`src/rtl/ascii_tx_pkg.sv`:
```
// Shared types and character constants for the ASCII stream transmitter.
package ascii_tx_pkg;

  typedef enum logic {
    IDLE,
    GAP
  } state_e;

  localparam logic [7:0] ASCII_LF       = 8'h0A;
  localparam logic [7:0] ASCII_SUB      = 8'h3F;
  localparam logic [7:0] ASCII_PRINT_LO = 8'h20;
  localparam logic [7:0] ASCII_PRINT_HI = 8'h7E;

  // Printable characters and LF pass through; everything else becomes '?'.
  function automatic logic [7:0] filter_byte(input logic [7:0] b);
    if (((b >= ASCII_PRINT_LO) && (b <= ASCII_PRINT_HI)) || (b == ASCII_LF)) begin
      return b;
    end
    return ASCII_SUB;
  endfunction

endpackage

```
`src/rtl/ascii_tx_fifo.sv`:
```
// Byte FIFO for the ASCII transmitter: registered storage, head reads the entry at the read pointer.
module ascii_tx_fifo #(
  parameter int unsigned p_depth = 16
) (
  input  logic       clk,
  input  logic       rst,
  input  logic       push_i,
  input  logic [7:0] push_data_i,
  input  logic       pop_i,
  output logic       full_o,
  output logic       empty_o,
  output logic [7:0] head_o
);
  localparam int unsigned AW = $clog2(p_depth);
  localparam int unsigned CW = $clog2(p_depth + 1);

  logic [7:0]    mem_q [p_depth];
  logic [AW-1:0] wptr_q, wptr_d;
  logic [AW-1:0] rptr_q, rptr_d;
  logic [CW-1:0] count_q, count_d;
  logic          do_push, do_pop;

  assign full_o  = (count_q == CW'(p_depth));
  assign empty_o = (count_q == '0);
  assign head_o  = mem_q[rptr_q];

  // A full FIFO refuses pushes even when a pop happens in the same cycle.
  assign do_push = push_i && !full_o;
  assign do_pop  = pop_i && !empty_o;

  always_comb begin
    wptr_d  = wptr_q;
    rptr_d  = rptr_q;
    count_d = count_q;
    if (do_push) wptr_d = wptr_q + AW'(1);
    if (do_pop)  rptr_d = rptr_q + AW'(1);
    if (do_push && !do_pop)      count_d = count_q + CW'(1);
    else if (!do_push && do_pop) count_d = count_q - CW'(1);
  end

  always_ff @(posedge clk or posedge rst) begin
    if (rst) begin
      wptr_q  <= '0;
      rptr_q  <= '0;
      count_q <= '0;
    end else begin
      wptr_q  <= wptr_d;
      rptr_q  <= rptr_d;
      count_q <= count_d;
    end
  end

  always_ff @(posedge clk) begin
    if (do_push) mem_q[wptr_q] <= push_data_i;
  end

endmodule

```
`src/rtl/ascii_stream_tx.sv`:
```
// Pops queued host bytes and emits them as single-cycle ascii_val pulses spaced p_gap idle cycles apart.
// Optional ASCII_TX_FILTER_EN replaces non-printable bytes (except LF) with '?' at the output register.
module ascii_stream_tx
  import ascii_tx_pkg::*;
#(
  parameter int unsigned p_depth = 16,
  parameter int unsigned p_gap   = 2
) (
  input  logic       clk_25M,
  input  logic       rst,
  input  logic [7:0] push_data,
  input  logic       push_val,
  output logic       push_rdy,
  output logic [7:0] ascii,
  output logic       ascii_val,
  output logic       busy
);
  localparam int unsigned GW = (p_gap > 0) ? $clog2(p_gap + 1) : 1;
`ifdef ASCII_TX_FILTER_EN
  localparam bit FILTER_EN = 1'b1;
`else
  localparam bit FILTER_EN = 1'b0;
`endif

  state_e        state_q, state_d;
  logic [GW-1:0] gap_q, gap_d;
  logic [7:0]    ascii_q, ascii_d;
  logic          val_q, val_d;
  logic          pop;
  logic          fifo_full, fifo_empty;
  logic [7:0]    fifo_head;

  ascii_tx_fifo #(
    .p_depth(p_depth)
  ) u_fifo (
    .clk        (clk_25M),
    .rst        (rst),
    .push_i     (push_val),
    .push_data_i(push_data),
    .pop_i      (pop),
    .full_o     (fifo_full),
    .empty_o    (fifo_empty),
    .head_o     (fifo_head)
  );

  assign push_rdy  = !fifo_full && !rst;
  assign busy      = !fifo_empty || (state_q != IDLE);
  assign ascii     = ascii_q;
  assign ascii_val = val_q;

  always_comb begin
    state_d = state_q;
    gap_d   = gap_q;
    ascii_d = ascii_q;
    val_d   = 1'b0;
    pop     = 1'b0;
    case (state_q)
      IDLE: begin
        if (!fifo_empty) begin
          ascii_d = FILTER_EN ? filter_byte(fifo_head) : fifo_head;
          val_d   = 1'b1;
          pop     = 1'b1;
          if (p_gap != 0) begin
            state_d = GAP;
            gap_d   = GW'(p_gap);
          end
        end
      end
      GAP: begin
        gap_d = gap_q - GW'(1);
        if (gap_q == GW'(1)) state_d = IDLE;
      end
      default: state_d = IDLE;
    endcase
  end

  always_ff @(posedge clk_25M or posedge rst) begin
    if (rst) begin
      state_q <= IDLE;
      gap_q   <= '0;
      ascii_q <= '0;
      val_q   <= 1'b0;
    end else begin
      state_q <= state_d;
      gap_q   <= gap_d;
      ascii_q <= ascii_d;
      val_q   <= val_d;
    end
  end

endmodule

```
`config.mk`:
```
export PLATFORM = ihp-sg13g2
export DESIGN_NAME = ascii_stream_tx
export DESIGN_NICKNAME = d
export VERILOG_FILES = /design/src/rtl/ascii_tx_pkg.sv /design/src/rtl/ascii_tx_fifo.sv /design/src/rtl/ascii_stream_tx.sv
export SDC_FILE = /design/constraint.sdc
export NUM_CORES = 1
export LEC_CHECK = 0
export ABC_AREA = 1
export ABC_CLOCK_PERIOD_IN_PS = 1650
export BUFFER_PORTS_ARGS = -buffer_cell sg13g2_buf_1
export CAP_MARGIN = 20
export CORE_MARGIN = 22
export CORE_UTILIZATION = 55
export DETAILED_ROUTE_END_ITERATION = 10
export PLACE_DENSITY = 0.82
export SLEW_MARGIN = 20
export SYNTH_ARGS = -nofsm -noshare
export SYNTH_HDL_FRONTEND = slang
export SYNTH_SLANG_ARGS = --single-unit
```
`constraint.sdc`:
```
create_clock -name clk_25M -period 1.65 [get_ports clk_25M]
set_clock_uncertainty 0.05 [all_clocks]
set_input_delay 0.2475 -clock clk_25M [delete_from_list [all_inputs] [get_ports clk_25M]]
set_output_delay 0.2475 -clock clk_25M [all_outputs]
set_load 0.01 [all_outputs]
```
`ihp-sg13g2_excerpts/config.mk`:
```
# Some lines of ihp-sg13g2/config.mk
# A value set with ?= is a default, which the design's own settings replace.
export DONT_USE_CELLS += \
sg13g2_lgcp_1 \
sg13g2_sighold \
sg13g2_slgcp_1 \
sg13g2_dfrbp_2
export CORE_MARGIN ?= 17.5
export PLACE_DENSITY ?= 0.65
export MIN_ROUTING_LAYER    ?= Metal2
export MAX_ROUTING_LAYER    ?= Metal5
```
`ihp-sg13g2_excerpts/tech.lef`:
```
# Some lines of ihp-sg13g2/lef/sg13g2_tech.lef
LAYER Metal1
  TYPE ROUTING ;
  DIRECTION HORIZONTAL ;
  PITCH 0.42 ;
  WIDTH 0.16 ;
END Metal1
LAYER Metal2
  TYPE ROUTING ;
  DIRECTION VERTICAL ;
  PITCH 0.48 ;
  WIDTH 0.20 ;
END Metal2
LAYER Metal3
  TYPE ROUTING ;
  DIRECTION HORIZONTAL ;
  PITCH 0.42 ;
  WIDTH 0.20 ;
END Metal3
LAYER Metal4
  TYPE ROUTING ;
  DIRECTION VERTICAL ;
  PITCH 0.48 ;
  WIDTH 0.20 ;
END Metal4
LAYER Metal5
  TYPE ROUTING ;
  DIRECTION HORIZONTAL ;
  PITCH 0.42 ;
  WIDTH 0.20 ;
END Metal5
# Some lines of ihp-sg13g2/lef/sg13g2_stdcell.lef
SITE CoreSite
  CLASS CORE ;
  SIZE 0.48 BY 3.78 ;
END CoreSite
```
`ihp-sg13g2_excerpts/setRC.tcl`:
```
# Some lines of ihp-sg13g2/setRC.tcl
# Resistance in kohm and capacitance in pF, per um of wire. Final timing uses extracted values instead.
set_layer_rc -layer Metal2 -resistance 2.53519E-03 -capacitance 1.69121E-04
set_layer_rc -layer Metal3 -resistance 1.54329E-03 -capacitance 1.82832E-04
set_layer_rc -layer Metal4 -resistance 6.31424E-04 -capacitance 1.66454E-04
set_layer_rc -layer Metal5 -resistance 6.84051E-04 -capacitance 8.57431E-05
set_wire_rc -signal -resistance 2.07259E-03 -capacitance 1.73072E-04
set_wire_rc -clock -resistance 2.48603E-03 -capacitance 1.44812E-04
```
`ihp-sg13g2_excerpts/cells.lib`:
```
/* An excerpt, not the whole library; the values are those that the flow read. It holds, for a
   selection of cell families, the type with the most total area after synthesis (run 1). Some cells
   of the worst setup path after synthesis (run 1) are included. Delay tables are given for some
   arcs of that path, cut to the rows and columns near its slews and loads. The other tables are
   samples, cut to their first index points. Other cells, attributes and tables are omitted. */
/* ihp-sg13g2/lib/sg13g2_stdcell_typ_1p20V_25C.lib */
library (sg13g2_stdcell_typ_1p20V_25C) {
  delay_model : table_lookup;
  capacitive_load_unit (1,pf);
  leakage_power_unit : "1pW";
  time_unit : "1ns";
  voltage_unit : "1V";
  nom_temperature : 25;
  nom_voltage : 1.2;
  operating_conditions (sg13g2_stdcell_typ_1p20V_25C) {
    process : 1;
    temperature : 25;
    voltage : 1.2;
  }
  lu_table_template (TIMING_DELAY_7x7ds1) {
    variable_1 : input_net_transition;
    variable_2 : total_output_net_capacitance;
  }
  power_lut_template (passive_POWER_7x1ds1) {
    variable_1 : input_transition_time;
  }
  cell (sg13g2_a21oi_1) {
    area : 9.072;
    cell_leakage_power : 114.477;
    pin (Y) {
      direction : "output";
      function : "!((A1*A2)+B1)";
      max_capacitance : 0.3;
    }
    pin (A1) {
      direction : "input";
      capacitance : 0.00301392;
    }
    pin (A2) {
      direction : "input";
      capacitance : 0.00304949;
    }
    pin (B1) {
      direction : "input";
      capacitance : 0.00287829;
    }
  }
  cell (sg13g2_dfrbpq_1) {
    area : 48.9888;
    cell_leakage_power : 510.516;
    pin (Q) {
      direction : "output";
      function : "IQ";
      max_capacitance : 0.3;
      timing () {
        related_pin : "CLK";
        timing_sense : non_unate;
        timing_type : rising_edge;
        cell_fall (TIMING_DELAY_7x7ds1) {
          index_1 ("0.0186, 0.0966, 0.174");
          index_2 ("0.0234, 0.039");
          values ( \
            "0.209118, 0.243731", \
            "0.246853, 0.281603", \
            "0.272107, 0.306819" \
          );
        }
      }
    }
    pin (CLK) {
      direction : "input";
      capacitance : 0.00276968;
      internal_power () {
        rise_power (passive_POWER_7x1ds1) {
          index_1 ("0.0186, 0.0966, 0.174");
          values ( \
            "0.0110468, 0.0106605, 0.0106869" \
          );
        }
      }
    }
    pin (D) {
      direction : "input";
      capacitance : 0.00141962;
    }
    pin (RESET_B) {
      direction : "input";
      capacitance : 0.00508666;
    }
    ff (IQ,IQN) {
      clear : "RESET_B'";
      clocked_on : "CLK";
      next_state : "D";
    }
  }
  cell (sg13g2_inv_2) {
    area : 7.2576;
    pin (Y) {
      direction : "output";
      function : "!(A)";
      max_capacitance : 0.6;
      timing () {
        related_pin : "A";
        timing_sense : negative_unate;
        timing_type : combinational;
        cell_fall (TIMING_DELAY_7x7ds1) {
          index_1 ("0.0966, 0.174, 0.3294");
          index_2 ("0.001, 0.0468");
          values ( \
            "0.0342181, 0.117249", \
            "0.0429622, 0.15119", \
            "0.0539328, 0.201876" \
          );
        }
      }
    }
    pin (A) {
      direction : "input";
      capacitance : 0.00567488;
    }
  }
  cell (sg13g2_nand2_1) {
    area : 7.2576;
    cell_leakage_power : 81.2456;
    pin (Y) {
      direction : "output";
      function : "!(A*B)";
      max_capacitance : 0.3;
    }
    pin (A) {
      direction : "input";
      capacitance : 0.00288593;
    }
    pin (B) {
      direction : "input";
      capacitance : 0.00297812;
    }
  }
  cell (sg13g2_nand2_2) {
    area : 10.8864;
    pin (Y) {
      direction : "output";
      function : "!(A*B)";
      max_capacitance : 0.6;
      timing () {
        related_pin : "A";
        timing_sense : negative_unate;
        timing_type : combinational;
        cell_fall (TIMING_DELAY_7x7ds1) {
          index_1 ("0.0186, 0.0966, 0.174");
          index_2 ("0.001, 0.0468, 0.078");
          values ( \
            "0.027759, 0.128487, 0.194985", \
            "0.0486642, 0.169885, 0.237191", \
            "0.0604594, 0.205843, 0.277278" \
          );
        }
      }
      timing () {
        related_pin : "B";
        timing_sense : negative_unate;
        timing_type : combinational;
        cell_fall (TIMING_DELAY_7x7ds1) {
          index_1 ("0.0186, 0.0966");
          index_2 ("0.001, 0.0468");
          values ( \
            "0.0335398, 0.133185", \
            "0.0573555, 0.170153" \
          );
        }
      }
    }
    pin (A) {
      direction : "input";
      capacitance : 0.00559162;
    }
    pin (B) {
      direction : "input";
      capacitance : 0.00571313;
    }
  }
  cell (sg13g2_nor2_2) {
    area : 10.8864;
    pin (Y) {
      direction : "output";
      function : "!(A+B)";
      max_capacitance : 0.3;
      timing () {
        related_pin : "A";
        timing_sense : negative_unate;
        timing_type : combinational;
        cell_rise (TIMING_DELAY_7x7ds1) {
          index_1 ("0.0186, 0.0966");
          index_2 ("0.001, 0.0234");
          values ( \
            "0.0393946, 0.106203", \
            "0.0627281, 0.136898" \
          );
        }
      }
    }
    pin (A) {
      direction : "input";
      capacitance : 0.00580332;
    }
    pin (B) {
      direction : "input";
      capacitance : 0.00560432;
    }
  }
  cell (sg13g2_o21ai_1) {
    area : 9.072;
    cell_leakage_power : 126.64;
    pin (Y) {
      direction : "output";
      function : "!((A1+A2)*B1)";
      max_capacitance : 0.3;
      timing () {
        related_pin : "A1";
        timing_sense : negative_unate;
        timing_type : combinational;
        cell_rise (TIMING_DELAY_7x7ds1) {
          index_1 ("0.0186, 0.0966");
          index_2 ("0.001, 0.0234, 0.039");
          values ( \
            "0.0668415, 0.223627, 0.330984", \
            "0.0953483, 0.256032, 0.363672" \
          );
        }
      }
    }
    pin (A1) {
      direction : "input";
      capacitance : 0.00337155;
    }
    pin (A2) {
      direction : "input";
      capacitance : 0.0033406;
    }
    pin (B1) {
      direction : "input";
      capacitance : 0.00320963;
    }
  }
}
```
[Yosys cells after proc, flatten, opt, wreduce, memory -nomap -nowiden]
Memories as Yosys holds them, arrays and structs flattened. A register that Yosys moved wholly into a read port is not among the register bits.
Cells that the tools add are included.
Word-level totals
  bits in writable memories: 128
  memories kept: 1
  register bits after elaboration: 17
  word-level logic and storage cells: 41
Operators by class
  bitwise operators: 2
  equality and inequality tests: 3
  reductions and logical operators: 14
  multiplexer cells: 10
  $add $sub $neg: 5
Memory list
  u_fifo.mem_q: depth 16, width 8, rd ports 1, clocked after memory_dff 1, wr ports 1, line ascii_tx_fifo.sv:17  | logic [7:0] mem_q [p_depth];
Operators by type and width (count)
  $mux 5: 2
  $add 4x1->4 const B: 2
  $add 5x1->5 const B: 1
  $eq 5x5->1 const B: 1
  $logic_and 1x1->1: 5
  $logic_not 1->1: 5
  $logic_not 5->1: 1
  $mux 1: 5
  $sub 5x1->5 const B: 1
  $pmux 2 s2: 1
  $eq 2x1->1 const B: 1
  $mux 2: 1
  $ne 2x2->1 const B: 1
  $not 1->1: 2
  $pmux 1 s2: 1
  $reduce_and 2->1: 1
  $reduce_bool 2->1: 1
  $sub 2x1->2 const B: 1
  $logic_or 1x1->1: 1

[Depth between registers and ports, before layout]
Gate-level depths: netlist (run 1).
  depth in word-level cells: 7
  gate-level depth with buffers: 13
  mapped depth without buffers: 13

[By module]
Synthesis (run 1) repeated with hierarchy kept, for this count alone.
Unflattened totals
  cells, all modules: 802
  area, all modules: 13202.7 sq um
Modules (own cells, without submodules)
  ascii_tx_fifo: seq. area each 6907.4 sq um, area an instance 12313.7 sq um, cells each 752, times used 1
  ascii_stream_tx: seq. area each 587.9 sq um, area an instance 889.1 sq um, cells each 50, times used 1

[Worst setup path before layout (run 1)]
No wires, ideal clock.
  path kind: register to register
  from: register u_fifo.count_q[0]
  to: register u_fifo.count_q[4]
  data required time: 1.482 ns
  path slack: 0.457 ns
  arrival time: 1.025 ns
  cell stages (with the launch flop): 14
  cell sequence: dfrbpq_1 nor2_2 nand2_2 nor2_2 nor2_2 nor2_2 inv_2 nand2_2 nand2_2 o21ai_1 nand2_2 nand2_2 nand2_2 nand2_2
On the way
  cells in the longest elaborated chain, start to end: 7
RTL lines
  from (decl): line ascii_tx_fifo.sv:20  | logic [CW-1:0] count_q, count_d;
  from (signal assigned): line ascii_tx_fifo.sv:49  | count_q <= count_d;
  $logic_not 5->1 (*): line ascii_tx_fifo.sv:24  | assign empty_o = (count_q == '0);
  $mux 1 (*): line ascii_stream_tx.sv:59  | if (!fifo_empty) begin
  $mux 1 (*): line ascii_stream_tx.sv:57  | case (state_q)
  net pop: line ascii_stream_tx.sv:29  | logic pop;
  $logic_and 1x1->1 (*): line ascii_tx_fifo.sv:29  | assign do_pop = pop_i && !empty_o;
  $logic_not 1->1: line ascii_tx_fifo.sv:37  | if (do_push && !do_pop) count_d = count_q + CW'(1);
  $logic_and 1x1->1: line ascii_tx_fifo.sv:37
  $mux 5 / $reduce_bool 2->1 (equally long branches)
The timed path passes the listed nets; every way through them passes the cells marked *. The select of a mux whose other input is x is not followed.
A chain may end at the register's enable or synchronous reset.

[Worst setup path in the final report (run 1)]
  from: register u_fifo.count_q[0]
  to: memory u_fifo.mem_q[9][3]
On the way
  cells in the longest elaborated chain, start to end: 5
RTL lines
  $eq 5x5->1: line ascii_tx_fifo.sv:23  | assign full_o = (count_q == CW'(p_depth));
  $logic_not 1->1: line ascii_tx_fifo.sv:28  | assign do_push = push_i && !full_o;
  $logic_and 1x1->1: line ascii_tx_fifo.sv:28
  $mux 1: line ascii_tx_fifo.sv:54  | if (do_push) mem_q[wptr_q] <= push_data_i;
  $mux 1 (implied by the code): line ascii_tx_fifo.sv:54
  to (decl): line ascii_tx_fifo.sv:17
No other way between the ends.

[Use of the excerpt's cells after synthesis (run 1)]
Instances and area
  dfrbpq_1: count 153, area 7495.3 sq um
  o21ai_1: count 147, area 1333.6 sq um
  nand2_1: count 151, area 1095.9 sq um
  a21oi_1: count 42, area 381.0 sq um
  nand2_2: count 23, area 250.4 sq um
  nor2_2: count 9, area 98.0 sq um
  inv_2: count 2, area 14.5 sq um
  other types (19): count 252, area 2251.3 sq um
  all cells: count 779, area 12919.9 sq um

[Cell delays on the worst setup path before layout (run 1)]
No wires, ideal clock.
Start of the path
  path kind: register to register
  clock arrival at the launching flip-flop: 0.0000 ns
Arcs
  dfrbpq_1: arc CLK -> Q, edges rise -> fall, slew at the input 0.0000 ns, output load 0.0237 pF, arc delay 0.2008 ns, output arrival 0.2008 ns
  nor2_2: arc A -> Y, edges fall -> rise, slew at the input 0.0796 ns, output load 0.0122 pF, arc delay 0.0939 ns, output arrival 0.2947 ns
  nand2_2: arc B -> Y, edges rise -> fall, slew at the input 0.0724 ns, output load 0.0083 pF, arc delay 0.0673 ns, output arrival 0.3620 ns
  nor2_2: arc B -> Y, edges fall -> rise, slew at the input 0.0480 ns, output load 0.0087 pF, arc delay 0.0639 ns, output arrival 0.4259 ns
  nor2_2: arc B -> Y, edges rise -> fall, slew at the input 0.0583 ns, output load 0.0174 pF, arc delay 0.0574 ns, output arrival 0.4833 ns
  nor2_2: arc B -> Y, edges fall -> rise, slew at the input 0.0478 ns, output load 0.0204 pF, arc delay 0.1021 ns, output arrival 0.5854 ns
  inv_2: arc A -> Y, edges rise -> fall, slew at the input 0.1050 ns, output load 0.0114 pF, arc delay 0.0546 ns, output arrival 0.6400 ns
  nand2_2: arc A -> Y, edges fall -> rise, slew at the input 0.0380 ns, output load 0.0057 pF, arc delay 0.0324 ns, output arrival 0.6724 ns
  nand2_2: arc A -> Y, edges rise -> fall, slew at the input 0.0314 ns, output load 0.0094 pF, arc delay 0.0503 ns, output arrival 0.7228 ns
  o21ai_1: arc A1 -> Y, edges fall -> rise, slew at the input 0.0424 ns, output load 0.0080 pF, arc delay 0.1246 ns, output arrival 0.8473 ns
  nand2_2: arc A -> Y, edges rise -> fall, slew at the input 0.1194 ns, output load 0.0083 pF, arc delay 0.0727 ns, output arrival 0.9201 ns
  nand2_2: arc A -> Y, edges fall -> rise, slew at the input 0.0542 ns, output load 0.0057 pF, arc delay 0.0368 ns, output arrival 0.9568 ns
  nand2_2: arc A -> Y, edges rise -> fall, slew at the input 0.0348 ns, output load 0.0055 pF, arc delay 0.0424 ns, output arrival 0.9993 ns
  nand2_2: arc A -> Y, edges fall -> rise, slew at the input 0.0364 ns, output load 0.0014 pF, arc delay 0.0253 ns, output arrival 1.0246 ns
At the end point
  arrival time: 1.0246 ns
  data required time: 1.4817 ns
  path slack: 0.4571 ns

==> results_dict.tcl, run 1 <==
set metrics [dict create \
    fmax_mhz 692 \
    clock-root-buffer "buf_8" \
    final_common_cell "dfrbpq_1" \
    cp_slowest_cell "dfrbpq_1" \
    cp.required_ps 1830 \
    crit_buf_inv 2 \
    ys_types 26 \
    core_area_sq_um 23200 \
    status "finished with violations" \
    fin_ws_ps 205 \
    globalplace.congestion 0.512 \
    fin_crit_sh_pct 87.6 \
    cpPeakStageDelay_ps 250 \
    gr-total-overflow 0 \
    antenna_left 0 \
    arrival_ps 1630 \
    relSlewSlack_pct 89.8 \
    clock-sinks 153 \
    synth-seq-cells 153 \
    antenna_cells 0 \
    path_delay_family "simple AND/OR/NAND/NOR gates" \
    routed_wl_mm 25.0 \
    r2r_slack_ps 210 \
    final-setup-viol-count 0 \
    taps 0 \
    crit_path_start_kind "register" \
    avgRoutedWirePerCell_um 24.5 \
    maxCapViolCount 0 \
    dp_hpwl_mm 18.1 \
    drv_slew 0 \
    metal4_usage_pct 0.230 \
    numCtsBuffers 49 \
    layout-drive-gt1-share_pct 9.60 \
    syn_to_final_growth_pct 22.5 \
    grt_use_metal3_pct 13.6 \
    failed_checks "max-fanout violations" \
    cts_tree "built" \
    grt_pass1_wl_mm 38.9 \
    power_density_nw_per_um2 1000 \
    fin_nets 1027 \
    tightest_slew_ps 255 \
    fin_area_sq_um 15800 \
    hold_path_class "in -> reg" \
    clock_path_buffers 3 \
    io_pins 22 \
    drv_fanout 1 \
    avgSynthCellArea_sq_um 16.6 \
    hold_viol 0 \
    htree_levels 5 \
    grt_max_degree 17 \
    crit_fanout 8 \
    start_util_pct 55.8 \
    power_mw 15.9 \
    synthCells 779 \
    insertion_delay_ps 370 \
    placed_area_sq_um 14200 \
    p_leak_nw 569 \
    crit_chain "nor2_2, nand3_1, nand2_2, nor2b_2, nand2_1, inv_1, nand2_2, buf_1, o21ai_1" \
    seq_area_frac_synth_pct 58.0 \
    grt_pass1_vias 5875 \
    finalSetupTns_ps 0 \
    placementRows 40 \
    path_clk_slew_ps 30 \
    antenna_found_initial 0 \
    drc_errors 0 \
    utilization_pct 68.4 \
    fp.dieH_um 197 \
    layout_common_cells "dfrbpq_1 (153), nand2_1 (151), o21ai_1 (147)" \
    ys_warn_count 1 \
    critical_path_class "reg -> reg" \
    via_count 5965 \
    min_period_ps 1440 \
    viasPerCell 5.84 \
    track_usage_pct 8.71 \
    die_area_sq_um 38900 \
    cp-end-kind "register" \
    top_usage_layer "Metal2" \
    die_w_um 197 \
    pre_cts_slack_ps 236 \
    use_metal2_pct 21.9 \
    numPortBuffers 21 \
    drt_iter0_drc 304 \
    first_pass_iters 4 \
    syn_area_sq_um 12900 \
    cp_common_cell "nand2_2" \
    irDropWorstVdd_uv 14800 \
    rsz0062_at_grt "no" \
]
[worst reg2reg max path, stage delays in order (launching register included)]
cell      delay (ps)
dfrbpq_1         250
nor2_2            80
nand3_1           60
nand2_2          120
nor2b_2          110
nand2_1          100
inv_1            120
nand2_2          120
buf_1            180
o21ai_1          120
[worst paths after layout]
kind                                               start                            end  cells after the start
max                        u_fifo.count_q[0]$_DFFE_PP0P_   u_fifo.mem_q[9][3]$_DFFE_PP_                      9
min                                         push_data[5]  u_fifo.mem_q[13][5]$_DFFE_PP_                      3
max reg2reg                u_fifo.count_q[0]$_DFFE_PP0P_   u_fifo.mem_q[9][3]$_DFFE_PP_                      9
min reg2reg                 u_fifo.mem_q[0][7]$_DFFE_PP_   u_fifo.mem_q[0][7]$_DFFE_PP_                      2
max in group asynchronous                            rst   u_fifo.rptr_q[2]$_DFFE_PP0P_                      4
min in group asynchronous                            rst  u_fifo.count_q[2]$_DFFE_PP0P_                      2
[per-layer routing]
metal | up-vias | wire, um
Metal1 | 3082 | -
Metal5 | - | 7
Metal3 | 181 | 10800
Metal2 | 2700 | 13000
Metal4 | 2 | 1120
[registers in the layout (all words and copies together), names as in the netlist]
signal and cells:
u_fifo.mem_q 128, u_fifo.rptr_q 4, u_fifo.count_q 5, ascii 8, u_fifo.wptr_q 4, state_q 1
gap_q 2, ascii_val 1
[cell families (layout without fill, tap and decap cells)]
logic type | count (synthesis) | after routing | synth area share [%]
AOI/OAI and AO/OA | 213 | 213 | 15.6
and+or+nand+nor | 319 | 319 | 20.5
xor gates and xnor gates | 9 | 9 | 1.01
DFF | 153 | 153 | 58.0
other | 1 | 128 | 0.0562
buffers and inverters | 84 | 199 | 4.79
[report_power, final]
part           internal, mW  switching, mW
sequential             7.36          0.668
combinational          1.40           2.27
clock                  2.88           1.29
total                  11.6           4.23
[cell usage after synthesis (all sizes together)]
cell type  instances  area share (%)
a21o               5            0.49
a21oi             43             3.1
a221oi             7            0.79
a22oi             11            0.92
and2               3            0.21
buf               48             3.2
dfrbpq           153              58
inv               36             1.5
nand2            174              10
nand2b            39             2.7
nand3             61             4.3
nor2              32             2.1
nor2b              6            0.45
nor3               4            0.39
o21ai            147              10
tiehi              1           0.056
xnor2              8            0.90
xor2               1            0.11
[stage by stage]
stage	hold slack [ps]	std cells
finish	33.5	1021
global route	4.54	1021
CTS	2.50	1021
detailed placement	230	960
global placement	225	960
floorplan	216	906
[layout make-up]
class	count	area (sq um)
clock inverter	7	38.1
clock buffer	49	1500
multi-input combinational	541	4800
fill	1065	7320
tie	128	929
sequential	153	7500
timing repair buffer	107	867
inverter	36	200
[timing repair]
item,4_1_cts,5_1_grt
endpoints found under the hold margin,5,0
setup buffers,0,0
endpoints found under the setup margin,0,0
hold buffers,5,0
resized for setup,0,0
No activity file was read; power rests on OpenSTA's default activity.
==> run 2, diff against run 1 <==
--- a/config.mk
+++ b/config.mk
@@ -7,12 +7,13 @@
 export LEC_CHECK = 0
 export ABC_AREA = 1
 export ABC_CLOCK_PERIOD_IN_PS = 1650
-export BUFFER_PORTS_ARGS = -buffer_cell sg13g2_buf_1
+export BUFFER_PORTS_ARGS = -buffer_cell sg13g2_buf_2
 export CAP_MARGIN = 20
 export CORE_MARGIN = 22
 export CORE_UTILIZATION = 55
 export DETAILED_ROUTE_END_ITERATION = 10
 export PLACE_DENSITY = 0.82
+export SKIP_CTS_REPAIR_TIMING = 1
 export SLEW_MARGIN = 20
 export SYNTH_ARGS = -nofsm -noshare
 export SYNTH_HDL_FRONTEND = slang
==> run 2 against run 1 <==
The flow still finishes with violations (max-fanout violations). Utilization increased by 0.070 points. Combinational power about the same. Sequential cell count unchanged. Critical endpoint is now ascii[3]$_DFFE_PP0P_. Critical path type unchanged.
==> results_dict.tcl, run 2 (synthesis results as in run 1) <==
set metrics [dict create \
    status "finished with violations" \
    failed_checks "max-fanout violations" \
    drt_iter0_drc 400 \
    path_clk_slew_ps 20 \
    start_util_pct 55.8 \
    combPwrFrac_pct 23.1 \
    min_period_ps 1500 \
    crit_fanout 8 \
    fin_crit_sh_pct 91.0 \
    clkPwrFrac_pct 26.1 \
    regMostFlops "u_fifo.mem_q" \
    via_count 5913 \
    fmax_mhz 666 \
    syn_to_final_growth_pct 22.7 \
    antenna_found_initial 0 \
    die_w_um 197 \
    drc_errors 0 \
    insertion_delay_ps 370 \
    rsz0062_at_grt "no" \
    largest_reg_flops 128 \
    grt_pass1_wl_mm 38.3 \
    fin_nets 1028 \
    drv_slew 0 \
    antenna_left 0 \
    cell_internal_pwr_mw 11.6 \
    irDropWorstVdd_uv 15400 \
    crit_chain "inv_1, buf_1, buf_1, nand3_1, nand3_1, nand3_1, a21oi_1, a21o_1" \
    grt_pass1_vias 5807 \
    clock_path_buffers 3 \
    gr-total-overflow 0 \
    dp.cells 960 \
    power_density_nw_per_um2 1000 \
    clock-root-buffer "buf_8" \
    routed_wl_mm 24.9 \
    antenna_cells 0 \
    maxCapViolCount 0 \
    io_pins 22 \
    power_switching_mw 4.21 \
    tightest_slew_ps 277 \
    relSlewSlack_pct 88.9 \
    placementRows 40 \
    nFillCells 1079 \
    final-setup-viol-count 0 \
    arrival_ps 1700 \
    numCtsBuffers 49 \
    first_pass_iters 4 \
    hold_viol 0 \
    viasPerCell 5.79 \
    avgRoutedWirePerCell_um 24.4 \
    cp_common_cell "nand3_1" \
    cp.required_ps 1850 \
    cp-end-kind "register" \
    fp.dieH_um 197 \
    track_usage_pct 8.54 \
    numPortBuffers 21 \
    drv_fanout 1 \
    critical_path_class "reg -> reg" \
    die_area_sq_um 38900 \
    finalSetupTns_ps 0 \
    cp_slowest_cell "dfrbpq_1" \
    htree_levels 5 \
    cts_tree "built" \
    seqPwrFrac_pct 50.7 \
    crit_path_start_kind "register" \
    grt_max_degree 17 \
    fin_area_sq_um 15800 \
    layout_common_cells "dfrbpq_1 (153), nand2_1 (151), o21ai_1 (147)" \
    fin_cells 1022 \
    dp_hpwl_mm 18.1 \
    core_area_sq_um 23200 \
    cpPeakStageDelay_ps 240 \
    globalplace.congestion 0.520 \
    netSwitchingFraction_pct 26.5 \
    hold_path_class "in -> reg" \
    clock-sinks 153 \
    placed_area_sq_um 14200 \
    final_common_cell "dfrbpq_1" \
    taps 0 \
    p_leak_nw 564 \
    layout-drive-gt1-share_pct 11.0 \
]
==> run 2: worst paths after layout <==
kind / startpoint / end / slack [ps] / depth (start not counted)
worst min register to register: u_fifo.mem_q[5][4]$_DFFE_PP_ / u_fifo.mem_q[5][4]$_DFFE_PP_ / 230 / 2
worst max register to register: u_fifo.rptr_q[1]$_DFFE_PP0P_ / ascii[3]$_DFFE_PP0P_ / 150 / 8
worst max-delay path: u_fifo.rptr_q[1]$_DFFE_PP0P_ / ascii[3]$_DFFE_PP0P_ / 150 / 8
max in group asynchronous: rst / ascii[0]$_DFFE_PP0P_ / 1040 / 3
worst min-delay path: push_data[2] / u_fifo.mem_q[13][2]$_DFFE_PP_ / 30 / 3
min in group asynchronous: rst / u_fifo.wptr_q[1]$_DFFE_PP0P_ / 170 / 2
==> run 2: layout make-up <==
type	instances	area (sq um)	area share, %
Clock buffer	49	1500	9.49
Inverter	36	200	1.26
Timing Repair Buffer	108	884	5.58
Sequential cell	153	7500	47.3
Multi-Input combinational cell	541	4800	30.3
Clock inverter	7	38.1	0.240
Tie cell	128	929	5.86
==> run 2: power groups by stage <==
| stage | sequential, mW | clock (mW) | combinational [mW] |
|---|---|---|---|
| after floorplan | 7.80 | 0 | 2.63 |
| after detailed placement | 8.06 | 0 | 3.55 |
| final | 8.04 | 4.14 | 3.67 |
| after CTS | 8.04 | 4.17 | 3.62 |
| after global routing | 8.16 | 4.33 | 4.07 |
| after global placement | 8.02 | 0 | 3.42 |
==> run 2: per-stage QoR <==
step	setup slack [ps]	utilization (%)	hold WS, ps	total power [mW]
after floorplan	457	-	216	10.4
after global placement	199	61.4	225	11.4
after detailed placement	188	61.4	230	11.6
after CTS	184	68.0	-26.2	15.8
after global routing	78.7	68.5	3.39	16.6
final	148	68.5	29.0	15.9
==> run 2: routing by layer <==
layer   global-route usage, %  vias up  share of wire, %  wire length (um)
Metal1                      -     3086                 -                 -
Metal2                   21.7     2660                53             13100
Metal3                   13.3      165                43             10800
Metal4                  0.103        2               3.9               975
Metal5                      0        -             0.088                22
==> run 2: worst max-delay path, delay by kind of cell (launching register included) <==
| family | cells | cell delay, ps |
|---|---|---|
| compound gates | 2 | 190 |
| buf+inv | 3 | 520 |
| flops | 1 | 240 |
| simple gates | 3 | 380 |
==> run 3, diff against run 2 <==
--- a/config.mk
+++ b/config.mk
@@ -13,6 +13,7 @@
 export CORE_UTILIZATION = 55
 export DETAILED_ROUTE_END_ITERATION = 10
 export PLACE_DENSITY = 0.82
+export RECOVER_POWER = 50
 export SKIP_CTS_REPAIR_TIMING = 1
 export SLEW_MARGIN = 20
 export SYNTH_ARGS = -nofsm -noshare
==> run 3 against run 2 <==
Utilization fell by 0.27 points. Die area did not move. Clock power barely moved. First-iteration DRC count rose by 9.0%. Critical endpoint is now u_fifo.mem_q[15][0]$_DFFE_PP_. Sequential power barely moved. The run still ends with max-fanout violations unresolved. Global-route usage did not move. Sequential cell count did not move. Combinational power fell by 1%.
==> results_dict.tcl, run 3 (synthesis results as in run 1) <==
set metrics [dict create \
    critical_path_class "reg -> reg" \
    final-setup-viol-count 0 \
    tightest_slew_ps 294 \
    dp_hpwl_mm 18.1 \
    first_pass_iters 4 \
    numPortBuffers 21 \
    start_util_pct 55.8 \
    crit_path_start_kind "register" \
    fin_nets 1028 \
    insertion_delay_ps 370 \
    hold_viol 0 \
    avgRoutedWirePerCell_um 24.4 \
    die_w_um 197 \
    cp_slowest_cell "dfrbpq_1" \
    routed_wl_mm 24.9 \
    final_common_cell "nand2_1" \
    drv_fanout 1 \
    min_period_ps 1510 \
    drc_errors 0 \
    status "finished with violations" \
    core_area_sq_um 23200 \
    gr-total-overflow 0 \
    drt_iter0_drc 436 \
    taps 0 \
    viasPerCell 5.81 \
    wl_metal4_mm 1.08 \
    maxCapViolCount 0 \
    finalSetupTns_ps 0 \
    grt_max_degree 17 \
    grt_pass1_wl_mm 38.3 \
    syn_to_final_growth_pct 22.2 \
    cts_tree "built" \
    combPwrFrac_pct 23.0 \
    r2r_slack_ps 140 \
    rr_startpoint "u_fifo.count_q[0]$_DFFE_PP0P_" \
    clock-root-buffer "buf_8" \
    hp-start "push_data[2]" \
    layout_common_cells "nand2_1 (160), dfrbpq_1 (153), o21ai_1 (147)" \
    fin_crit_sh_pct 91.7 \
    cp_common_cell "nor2_1" \
    cell_internal_pwr_mw 11.6 \
    crit_chain "nor2_1, nand3_1, nand2_2, nor2b_2, nand2_1, nor2_2, buf_1, nor2_1, a21oi_1" \
    die_area_sq_um 38900 \
    clock-sinks 153 \
    hold_path_class "in -> reg" \
    clkPwrFrac_pct 26.2 \
    relSlewSlack_pct 88.3 \
    rsz0062_at_grt "no" \
    netSwitchingFraction_pct 26.5 \
    track_usage_pct 8.54 \
    htree_levels 5 \
    layout-drive-gt1-share_pct 8.71 \
    fp.dieH_um 197 \
    antenna_cells 0 \
    grt_pass1_vias 5807 \
    drt-metal2-wl_mm 13.0 \
    numCtsBuffers 49 \
    irDropWorstVdd_uv 15100 \
    cp-end-kind "register" \
    cpPeakStageDelay_ps 240 \
    power_switching_mw 4.19 \
    io_pins 22 \
    crit_fanout 8 \
    largest_reg_flops 128 \
    drv_slew 0 \
    p_leak_nw 564 \
    arrival_ps 1700 \
    antenna_left 0 \
    seqPwrFrac_pct 50.8 \
    path_clk_slew_ps 20 \
    regMostFlops "u_fifo.mem_q" \
    antenna_found_initial 0 \
    globalplace.congestion 0.520 \
    power_density_nw_per_um2 1000 \
    startpoint "u_fifo.count_q[0]$_DFFE_PP0P_" \
    failed_checks "max-fanout violations" \
    power_mw 15.8 \
    placementRows 40 \
    cp.required_ps 1830 \
    clock_path_buffers 3 \
    fmax_mhz 661 \
    route.metal3.wl_mm 10.8 \
    via_count 5942 \
]
-- run 3: changes by cell type in the layout (fill, tap and decap cells not counted) --
cell / previous run / this run
buf_2: 25 / 14
buf_1: 77 / 88
nand2_2: 23 / 14
nor2_1: 23 / 26
nor2_2: 9 / 6
nand2_1: 151 / 160
-- run 3: per-layer routing --
layer / track usage, % / share of wire [%]
Metal5: 0 / 0.088
Metal4: 0.103 / 4.3
Metal3: 13.3 / 43
Metal2: 21.7 / 52
-- run 3: final cells by class --
cell class                 instances  area [sq um]
clock buffer                      49          1500
clock inverter                     7          38.1
fill                            1097          7370
inverter                          36           200
multi-input combinational        541          4760
sequential                       153          7500
tie                              128           929
timing repair buffer             108           864
-- run 3: final timing paths --
kind,endpoint,cells past startpoint
max,u_fifo.mem_q[15][0]$_DFFE_PP_,9
min,u_fifo.mem_q[13][2]$_DFFE_PP_,3
max reg2reg,u_fifo.mem_q[15][0]$_DFFE_PP_,9
min reg2reg,u_fifo.mem_q[5][4]$_DFFE_PP_,2
max in group asynchronous,ascii[0]$_DFFE_PP0P_,3
min in group asynchronous,u_fifo.wptr_q[1]$_DFFE_PP0P_,2
-- run 3: per-stage QoR --
step	utilization (%)	setup slack [ps]	cells	cell area, sq um	hold WS (ps)
2_1_floorplan	-	457	906	13800	216
3_3_place_gp	61.4	199	960	14200	225
3_5_place_dp	61.4	188	960	14200	230
4_1_cts	68.0	184	1016	15800	-26.2
5_1_grt	68.2	42.5	1022	15800	3.39
6_report	68.2	136	1022	15800	28.3
-- run 3: critical path, delay by kind of cell (launching register included) --
kind	cells	cell delay, ps
AO/OA/AOI/OAI	1	80
buffers and inverters	1	200
flip-flops	1	240
AND/OR/NAND/NOR	7	800
-- run 3: power groups by stage --
stage / combinational, mW / sequential, mW / clock, mW
after CTS: 3.62 / 8.04 / 4.17
after global routing: 4.02 / 8.15 / 4.33
after global placement: 3.42 / 8.02 / 0
after detailed placement: 3.55 / 8.06 / 0
final: 3.63 / 8.03 / 4.15
after floorplan: 2.63 / 7.80 / 0
